**config.mk**
```make
export PLATFORM = asap7
export DESIGN_NAME = ps2_host_tx_flat
export DESIGN_NICKNAME = d
export VERILOG_FILES = /design/src/rtl/ps2_host_tx_if.sv /design/src/rtl/ps2_host_tx.sv /design/src/flat_wrapper.sv
export SDC_FILE = /design/constraint.sdc
export NUM_CORES = 1
export LEC_CHECK = 0
export ABC_AREA = 1
export BUFFER_PORTS_ARGS = -buffer_cell BUFx2_ASAP7_75t_R
export CAP_MARGIN = 20
export CORE_MARGIN = 1
export CORE_UTILIZATION = 66
export CORNER = TC
export CTS_CLUSTER_SIZE = 14
export DETAILED_ROUTE_END_ITERATION = 10
export PLACE_DENSITY = 0.87
export SYNTH_ARGS = -nofsm -noshare
export SYNTH_HDL_FRONTEND = slang
export SYNTH_SLANG_ARGS = --single-unit
```
**constraint.sdc**
```tcl
# times in ps, capacitances in fF
create_clock -name clock -period 620 [get_ports clock]
set_input_delay 31 -clock clock [delete_from_list [all_inputs] [get_ports clock]]
set_output_delay 31 -clock clock [all_outputs]
set_load 5 [all_outputs]
```
**src/rtl/ps2_host_tx_if.sv**
```systemverilog
// Host-side handshake bundle for the PS/2 host transmitter: command request
// plus busy/done/error status.
interface ps2_host_tx_if;
    logic       send;
    logic [7:0] cmd;
    logic       busy;
    logic       done;
    logic       error;

    modport master (output send, output cmd, input busy, input done, input error);
    modport slave  (input send, input cmd, output busy, output done, output error);
endinterface

```
**src/rtl/ps2_host_tx.sv**
```systemverilog
// PS/2 host-to-device byte transmitter: inhibit, start, 8 data bits LSB first,
// odd parity, stop, ack. Define PS2_TX_ACK_CHECK_EN to turn a high ack bit into an error.
module ps2_host_tx #(
    parameter int INHIBIT_CYCLES = 5000,
    parameter int TIMEOUT_CYCLES = 750000
) (
    input  logic         clock,
    input  logic         resetn,
    input  logic         ps2_clock_in,
    input  logic         ps2_data_in,
    output logic         ps2_clock_oe,
    output logic         ps2_data_oe,
    ps2_host_tx_if.slave host
);

    localparam int CNT_MAX = (TIMEOUT_CYCLES > INHIBIT_CYCLES) ? TIMEOUT_CYCLES : INHIBIT_CYCLES;
    localparam int CNT_W   = $clog2(CNT_MAX + 1);

    typedef enum logic [2:0] {
        IDLE    = 3'd0,
        INHIBIT = 3'd1,
        DATA    = 3'd2,
        PARITY  = 3'd3,
        STOP    = 3'd4,
        ACK     = 3'd5
    } state_t;

    // Odd parity bit: set when the byte holds an even number of ones.
    function automatic logic odd_parity(input logic [7:0] byte_in);
        return ~(^byte_in);
    endfunction

    state_t             state_r, state_s;
    logic [CNT_W-1:0]   cnt_r, cnt_s;
    logic [2:0]         idx_r, idx_s;
    logic [7:0]         cmd_r, cmd_s;
    logic               parity_r, parity_s;
    logic               clock_oe_r, clock_oe_s;
    logic               data_oe_r, data_oe_s;
    logic               busy_r, busy_s;
    logic               done_r, done_s;
    logic               error_r, error_s;

    logic               clk_meta_r, clk_sync_r, clk_prev_r;
    logic               data_meta_r, data_sync_r;
    logic               fall_s;
    logic               in_xfer_s;
    logic               timeout_s;
    logic               nack_s;

    assign fall_s    = clk_prev_r & ~clk_sync_r;
    assign in_xfer_s = (state_r == DATA) || (state_r == PARITY) ||
                       (state_r == STOP) || (state_r == ACK);
    assign timeout_s = (cnt_r == CNT_W'(TIMEOUT_CYCLES - 1));

    // The data line is synchronized in both builds; only the checked build acts on it.
`ifdef PS2_TX_ACK_CHECK_EN
    assign nack_s = data_sync_r;
`else
    assign nack_s = data_sync_r & 1'b0;
`endif

    // Two-stage synchronizers on both raw lines plus the clock edge history.
    always_ff @(posedge clock) begin
        if (!resetn) begin
            clk_meta_r  <= 1'b1;
            clk_sync_r  <= 1'b1;
            clk_prev_r  <= 1'b1;
            data_meta_r <= 1'b1;
            data_sync_r <= 1'b1;
        end else begin
            clk_meta_r  <= ps2_clock_in;
            clk_sync_r  <= clk_meta_r;
            clk_prev_r  <= clk_sync_r;
            data_meta_r <= ps2_data_in;
            data_sync_r <= data_meta_r;
        end
    end

    // Next-state and next-output logic for the transfer sequencer.
    always_comb begin
        state_s    = state_r;
        cnt_s      = cnt_r;
        idx_s      = idx_r;
        cmd_s      = cmd_r;
        parity_s   = parity_r;
        clock_oe_s = clock_oe_r;
        data_oe_s  = data_oe_r;
        busy_s     = busy_r;
        done_s     = 1'b0;
        error_s    = 1'b0;

        case (state_r)
            IDLE: begin
                clock_oe_s = 1'b0;
                data_oe_s  = 1'b0;
                busy_s     = 1'b0;
                cnt_s      = {CNT_W{1'b0}};
                idx_s      = 3'd0;
                if (host.send) begin
                    cmd_s      = host.cmd;
                    parity_s   = odd_parity(host.cmd);
                    busy_s     = 1'b1;
                    clock_oe_s = 1'b1;
                    state_s    = INHIBIT;
                end else begin
                    state_s    = IDLE;
                end
            end
            INHIBIT: begin
                if (cnt_r == CNT_W'(INHIBIT_CYCLES - 1)) begin
                    clock_oe_s = 1'b0;
                    data_oe_s  = 1'b1;
                    cnt_s      = {CNT_W{1'b0}};
                    idx_s      = 3'd0;
                    state_s    = DATA;
                end else begin
                    cnt_s      = cnt_r + CNT_W'(1);
                end
            end
            DATA: begin
                if (fall_s) begin
                    data_oe_s = ~cmd_r[idx_r];
                    idx_s     = idx_r + 3'd1;
                    state_s   = (idx_r == 3'd7) ? PARITY : DATA;
                end else begin
                    state_s   = DATA;
                end
            end
            PARITY: begin
                if (fall_s) begin
                    data_oe_s = ~parity_r;
                    state_s   = STOP;
                end else begin
                    state_s   = PARITY;
                end
            end
            STOP: begin
                if (fall_s) begin
                    data_oe_s = 1'b0;
                    state_s   = ACK;
                end else begin
                    state_s   = STOP;
                end
            end
            ACK: begin
                if (fall_s) begin
                    done_s    = ~nack_s;
                    error_s   = nack_s;
                    busy_s    = 1'b0;
                    data_oe_s = 1'b0;
                    state_s   = IDLE;
                end else begin
                    state_s   = ACK;
                end
            end
            default: begin
                clock_oe_s = 1'b0;
                data_oe_s  = 1'b0;
                busy_s     = 1'b0;
                state_s    = IDLE;
            end
        endcase

        // Timeout wins over a coincident ack edge so done and error stay exclusive.
        if (in_xfer_s) begin
            if (timeout_s) begin
                done_s     = 1'b0;
                error_s    = 1'b1;
                clock_oe_s = 1'b0;
                data_oe_s  = 1'b0;
                busy_s     = 1'b0;
                cnt_s      = {CNT_W{1'b0}};
                state_s    = IDLE;
            end else begin
                cnt_s      = cnt_r + CNT_W'(1);
            end
        end else begin
            done_s = done_s;
        end
    end

    // State register and registered outputs.
    always_ff @(posedge clock) begin
        if (!resetn) begin
            state_r    <= IDLE;
            cnt_r      <= {CNT_W{1'b0}};
            idx_r      <= 3'd0;
            cmd_r      <= 8'h00;
            parity_r   <= 1'b0;
            clock_oe_r <= 1'b0;
            data_oe_r  <= 1'b0;
            busy_r     <= 1'b0;
            done_r     <= 1'b0;
            error_r    <= 1'b0;
        end else begin
            state_r    <= state_s;
            cnt_r      <= cnt_s;
            idx_r      <= idx_s;
            cmd_r      <= cmd_s;
            parity_r   <= parity_s;
            clock_oe_r <= clock_oe_s;
            data_oe_r  <= data_oe_s;
            busy_r     <= busy_s;
            done_r     <= done_s;
            error_r    <= error_s;
        end
    end

    assign ps2_clock_oe = clock_oe_r;
    assign ps2_data_oe  = data_oe_r;
    assign host.busy    = busy_r;
    assign host.done    = done_r;
    assign host.error   = error_r;

endmodule

```
**src/flat_wrapper.sv**
```systemverilog
// flat-port wrapper written by rule: the top's interface ports become plain ports
module ps2_host_tx_flat 
#(
    parameter int INHIBIT_CYCLES = 5000,
    parameter int TIMEOUT_CYCLES = 750000
)
  (clock, resetn, ps2_clock_in, ps2_data_in, ps2_clock_oe, ps2_data_oe, host_send, host_cmd, host_busy, host_done, host_error);
  ps2_host_tx_if host_i ();
  input  logic clock;
  input  logic resetn;
  input  logic ps2_clock_in;
  input  logic ps2_data_in;
  output logic ps2_clock_oe;
  output logic ps2_data_oe;
  input wire logic [$bits(host_i.send)-1:0] host_send;
  input wire logic [$bits(host_i.cmd)-1:0] host_cmd;
  output wire logic [$bits(host_i.busy)-1:0] host_busy;
  output wire logic [$bits(host_i.done)-1:0] host_done;
  output wire logic [$bits(host_i.error)-1:0] host_error;
  assign host_i.send = host_send;
  assign host_i.cmd = host_cmd;
  assign host_busy = host_i.busy;
  assign host_done = host_i.done;
  assign host_error = host_i.error;
  ps2_host_tx #(.INHIBIT_CYCLES(INHIBIT_CYCLES), .TIMEOUT_CYCLES(TIMEOUT_CYCLES)) u_core (.clock(clock), .resetn(resetn), .ps2_clock_in(ps2_clock_in), .ps2_data_in(ps2_data_in), .ps2_clock_oe(ps2_clock_oe), .ps2_data_oe(ps2_data_oe), .host(host_i));
endmodule
```
==> qor_table.md <==
| Quantity | Reported |
|:---|:---|
| Run status | complete, no violations |
| Worst flop-to-flop path startpoint | u_core.state_r[2] |
| Filler cell count in the final layout | 298 |
| Leakage dissipation | 36.36 nW |
| Flop and latch count out of synthesis | 43 |
| Power density of the placed cells | 3398 mW/mm^2 |
| Achievable frequency | 2791 MHz |
| RD Place Congestion | 0.5315 |
| Class of the most critical hold timing path | in -> reg |
| Worst reg2reg setup slack | 262 ps |
| P&R area growth vs syn | 8.680% |
| Launching instance or port of the critical path | u_core.state_r[2] |
| GRT Residual Overflow | 0 |
| Mean number of vias per cell | 6.599 |
| Final hold violation count | 0 |
| Skew final | 6.598 ps |
| Slew @ Worst Pin | 222.2 ps |
| Synthesized net count | 321 |
| Diode insertion count for antenna repair | 0 |
| Final setup vio count | 0 |
| Worst IR drop on VDD | 1.028 mV |
| Number of nets in the finished design | 348 |
| Series of cell instances along the critical path | INVx2 -> NAND2x2 -> AO21x2 -> INVx2 -> OAI21x1 -> AOI21x1 -> BUFx6f -> NOR3x1 |
| WL per Instance | 1.628 um |
| Num rows | 28 |
| M2 Wirelength | 251 um |
| Max-cap violations | 0 |
| PnR Total Power | 0.0001520 W |
| Slowest stage delay, CP | 81 ps |
| Clk slew on worst S/H paths | 47 ps |
| I/O pin total | 18 |
| Fraction of layout cells with a size suffix above 1 | 0.3155 |
| Number of instances in the placed design | 373 |
| Vias after detailed routing | 2587 |
| Relative slew slack | 0.3058 |
| Clock sink count | 43 |
| Post-synthesis cell count | 308 |
| Maximum level of the CTS H-tree | 2 |
| M3 Routed Length | 308 um |
| Sequential share of the synthesized area | 0.3046 |
| Largest fanout on the critical path | 10 |
| Count of cells along the worst hold path | 3 |
| Final count of pins violating max slew | 0 |
| Remaining routing DRC violations | 0 |
| Post-route non-filler standard cell count | 392 |
| Number of global-route vias before repair | 2488 |
| Initial Util | 0.6953 |
| Yosys warning total | 1 |
| Depth of the most critical reg-to-reg path | 8 |
| Share of the cycle needed by the critical path after routing | 0.5778 |
| Clock latency on the worst-skew pair | 59 ps |
| Area of combinational cells with multiple inputs | 26.05 sq um |
| Sequential cell area in the final layout | 12.54 sq um |
| Wirelength, routed | 638 um |
| Aggregate negative setup slack | 0 ps |
| Pin count of the biggest net entering global routing | 25 |
| Setup repair after global routing missed its margin | false |
| Mapped Area | 41.16 sq um |
| Library cell appearing most often on the critical path | INVx2_ASAP7_75t_R |
| Reg2Reg Capture Point | u_core.cnt_r[17] |
| Critical-path top delay cell | DFFHQNx1_ASAP7_75t_R |
| Detail Route Antenna Nets | 0 |
| Post-CTS resize count | 0 |
| First-pass DRT Iterations | 2 |
| Number of distinct library cells after synthesis | 27 |
| Min Tclk post-route | 358.2 ps |
| Number of clock buffers inserted by TritonCTS | 5 |
| Type of element capturing the critical path | flop |
| Floorplan die area | 97.95 sq um |
| GRT Overall Usage | 0.08545 |
| CTS max path bufs | 2 |
| CP Data Arrival Time | 408 ps |
| Crit Path Category | reg -> reg |
| Total half-perimeter wirelength after legalization and detailed placement | 479 um |
| Quantity of I/O buffers inserted on ports | 16 |
| TritonCTS clock tree | built |
| Required arrival time at the worst endpoint | 670 ps |
| Wire length on M4 | 53 um |
| Root buf cell | BUFx2_ASAP7_75t_R |
| First-pass GRT wire length | 1101 um |
| Vert. Die Dim | 9.897 um |
| Synthesized area per cell | 0.1336 sq um |
| Die X | 9.897 um |
| Endpoint of the most critical setup path | u_core.cnt_r[17] |
| Core area | 59.19 sq um |
| Kind of start point of the critical path | flop |
| Starting DRT DRC Count | 37 |
==> layout make-up <==
type / instances / share of cell area
clock buffer: 5 / 0.008149
sequential: 43 / 0.2803
multi-input combinational: 221 / 0.5825
clock inverter: 3 / 0.006519
inverter: 36 / 0.03716
tap: 56 / 0.03651
timing repair buffer: 28 / 0.04889
==> synthesized netlist by cell type <==
cell type	number	area, sq um
AND3x2_ASAP7_75t_R	1	0.1021
AO21x2_ASAP7_75t_R	1	0.1021
AND3x1_ASAP7_75t_R	15	1.312
OR2x2_ASAP7_75t_R	1	0.08748
XNOR2x2_ASAP7_75t_R	4	0.6415
BUFx12f_ASAP7_75t_R	1	0.2624
OR3x1_ASAP7_75t_R	9	0.7873
NOR3x2_ASAP7_75t_R	10	2.916
INVx3_ASAP7_75t_R	1	0.07290
OA21x2_ASAP7_75t_R	10	1.021
DFFHQNx1_ASAP7_75t_R	43	12.54
BUFx6f_ASAP7_75t_R	2	0.2916
AO21x1_ASAP7_75t_R	6	0.5249
NOR3x1_ASAP7_75t_R	12	1.925
INVx1_ASAP7_75t_R	32	1.400
OR4x1_ASAP7_75t_R	1	0.1021
OA211x2_ASAP7_75t_R	8	0.9331
NOR2x1_ASAP7_75t_R	37	3.237
XOR2x2_ASAP7_75t_R	20	3.208
INVx2_ASAP7_75t_R	3	0.1750
AOI21x1_ASAP7_75t_R	15	1.750
AND2x2_ASAP7_75t_R	9	0.7873
BUFx2_ASAP7_75t_R	5	0.3645
NAND2x1_ASAP7_75t_R	40	3.499
OAI21x1_ASAP7_75t_R	9	1.050
NAND2x2_ASAP7_75t_R	1	0.1458
NAND3x1_ASAP7_75t_R	12	1.925
==> per-layer routing <==
layer / vias up / GRT usage / part of all wire
M1: 1043 / - / -
M4: 22 / 0.01819 / 0.083
M5: 0 / 0.03015 / 0.039
M7: - / 0 / 0
M3: 137 / 0.1695 / 0.48
M2: 1385 / 0.1979 / 0.39
M6: 0 / 0 / 0
==> worst min path at each step <==
stage / from / to / slack, ps
finish: ps2_clock_in / u_core.clk_meta_r / 6
global route: ps2_clock_in / u_core.clk_meta_r / 4
CTS: host_cmd[2] / u_core.cmd_r[2] / 0.4
detailed placement: u_core.clk_meta_r / u_core.clk_sync_r / 47
global placement: u_core.clk_meta_r / u_core.clk_sync_r / 46
floorplan: resetn / u_core.clk_prev_r / 28
==> cell families after synthesis <==
kind of cell / Yosys count / share of synthesized area
and+or+nand+nor: 148 / 0.4088
AOI/OAI and AO/OA: 49 / 0.1307
buffers and inverters: 44 / 0.06235
DFF: 43 / 0.3046
xor gates and xnor gates: 24 / 0.09352
==> stage by stage <==
step / hold slack (ps) / util / area (sq um) / setup WS [ps]
after global routing: 4.136 / 0.7557 / 44.73 / 244.9
after global placement: 45.95 / 0.7298 / 43.20 / 233.9
after detailed placement: 46.95 / 0.7298 / 43.20 / 229.9
after CTS: 0.4485 / 0.7495 / 44.37 / 218.7
after floorplan: 28.11 / - / 41.16 / 319.0
final: 6.001 / 0.7557 / 44.73 / 261.8
==> placed cells by master, fill, tap and decap left out <==
cell,netlist,final
INVx2_ASAP7_75t_R,3,4
AO21x2_ASAP7_75t_R,1,1
DFFHQNx1_ASAP7_75t_R,43,43
AND2x2_ASAP7_75t_R,9,9
BUFx2_ASAP7_75t_R,5,31
AND3x2_ASAP7_75t_R,1,1
OR3x1_ASAP7_75t_R,9,9
XNOR2x2_ASAP7_75t_R,4,4
AO21x1_ASAP7_75t_R,6,6
NAND2x1_ASAP7_75t_R,40,40
OR4x1_ASAP7_75t_R,1,1
INVx3_ASAP7_75t_R,1,2
NAND2x2_ASAP7_75t_R,1,1
NAND3x1_ASAP7_75t_R,12,12
AOI21x1_ASAP7_75t_R,15,15
NOR2x1_ASAP7_75t_R,37,37
XOR2x2_ASAP7_75t_R,20,20
OA21x2_ASAP7_75t_R,10,10
INVx6_ASAP7_75t_R,0,1
OA211x2_ASAP7_75t_R,8,8
NOR3x2_ASAP7_75t_R,10,10
NOR3x1_ASAP7_75t_R,12,12
OR2x2_ASAP7_75t_R,1,1
OAI21x1_ASAP7_75t_R,9,9
AND3x1_ASAP7_75t_R,15,15
INVx1_ASAP7_75t_R,32,31
INVx5_ASAP7_75t_R,0,1
BUFx6f_ASAP7_75t_R,2,2
==> critical path: cells and delay by family, from the launching register on <==
| family | cells | cell delay (ps) |
|---|---|---|
| buf+inv | 3 | 87 |
| simple gates | 2 | 49 |
| flops | 1 | 81 |
| compound gates | 3 | 123 |
==> state kept, by name, summed over array words and instances (netlist names) <==
name / count
u_core.ps2_clock_oe: 1
u_core.host.busy: 1
u_core.ps2_data_oe: 1
u_core.clk_prev_r: 1
u_core.parity_r: 1
u_core.state_r: 3
u_core.idx_r: 3
u_core.clk_sync_r: 1
u_core.clk_meta_r: 1
u_core.cmd_r: 8
u_core.host.done: 1
u_core.cnt_r: 20
u_core.host.error: 1
==> report_power, final <==
part | leakage [nW] | switching (W) | internal (W) | total, W
Sequential | 9.50 | 0.00000184 | 0.0000840 | 0.0000859
Combinational | 26.2 | 0.0000132 | 0.0000106 | 0.0000239
Clock | 0.699 | 0.0000310 | 0.0000112 | 0.0000422
==> what timing repair did <==
| item | in CTS | in global routing |
|---|---|---|
| hold buffers | 7 | 3 |
| hold endpoints to repair | 7 | 3 |
| setup buffers | 0 | 0 |
(Power assumes the default switching activity.)
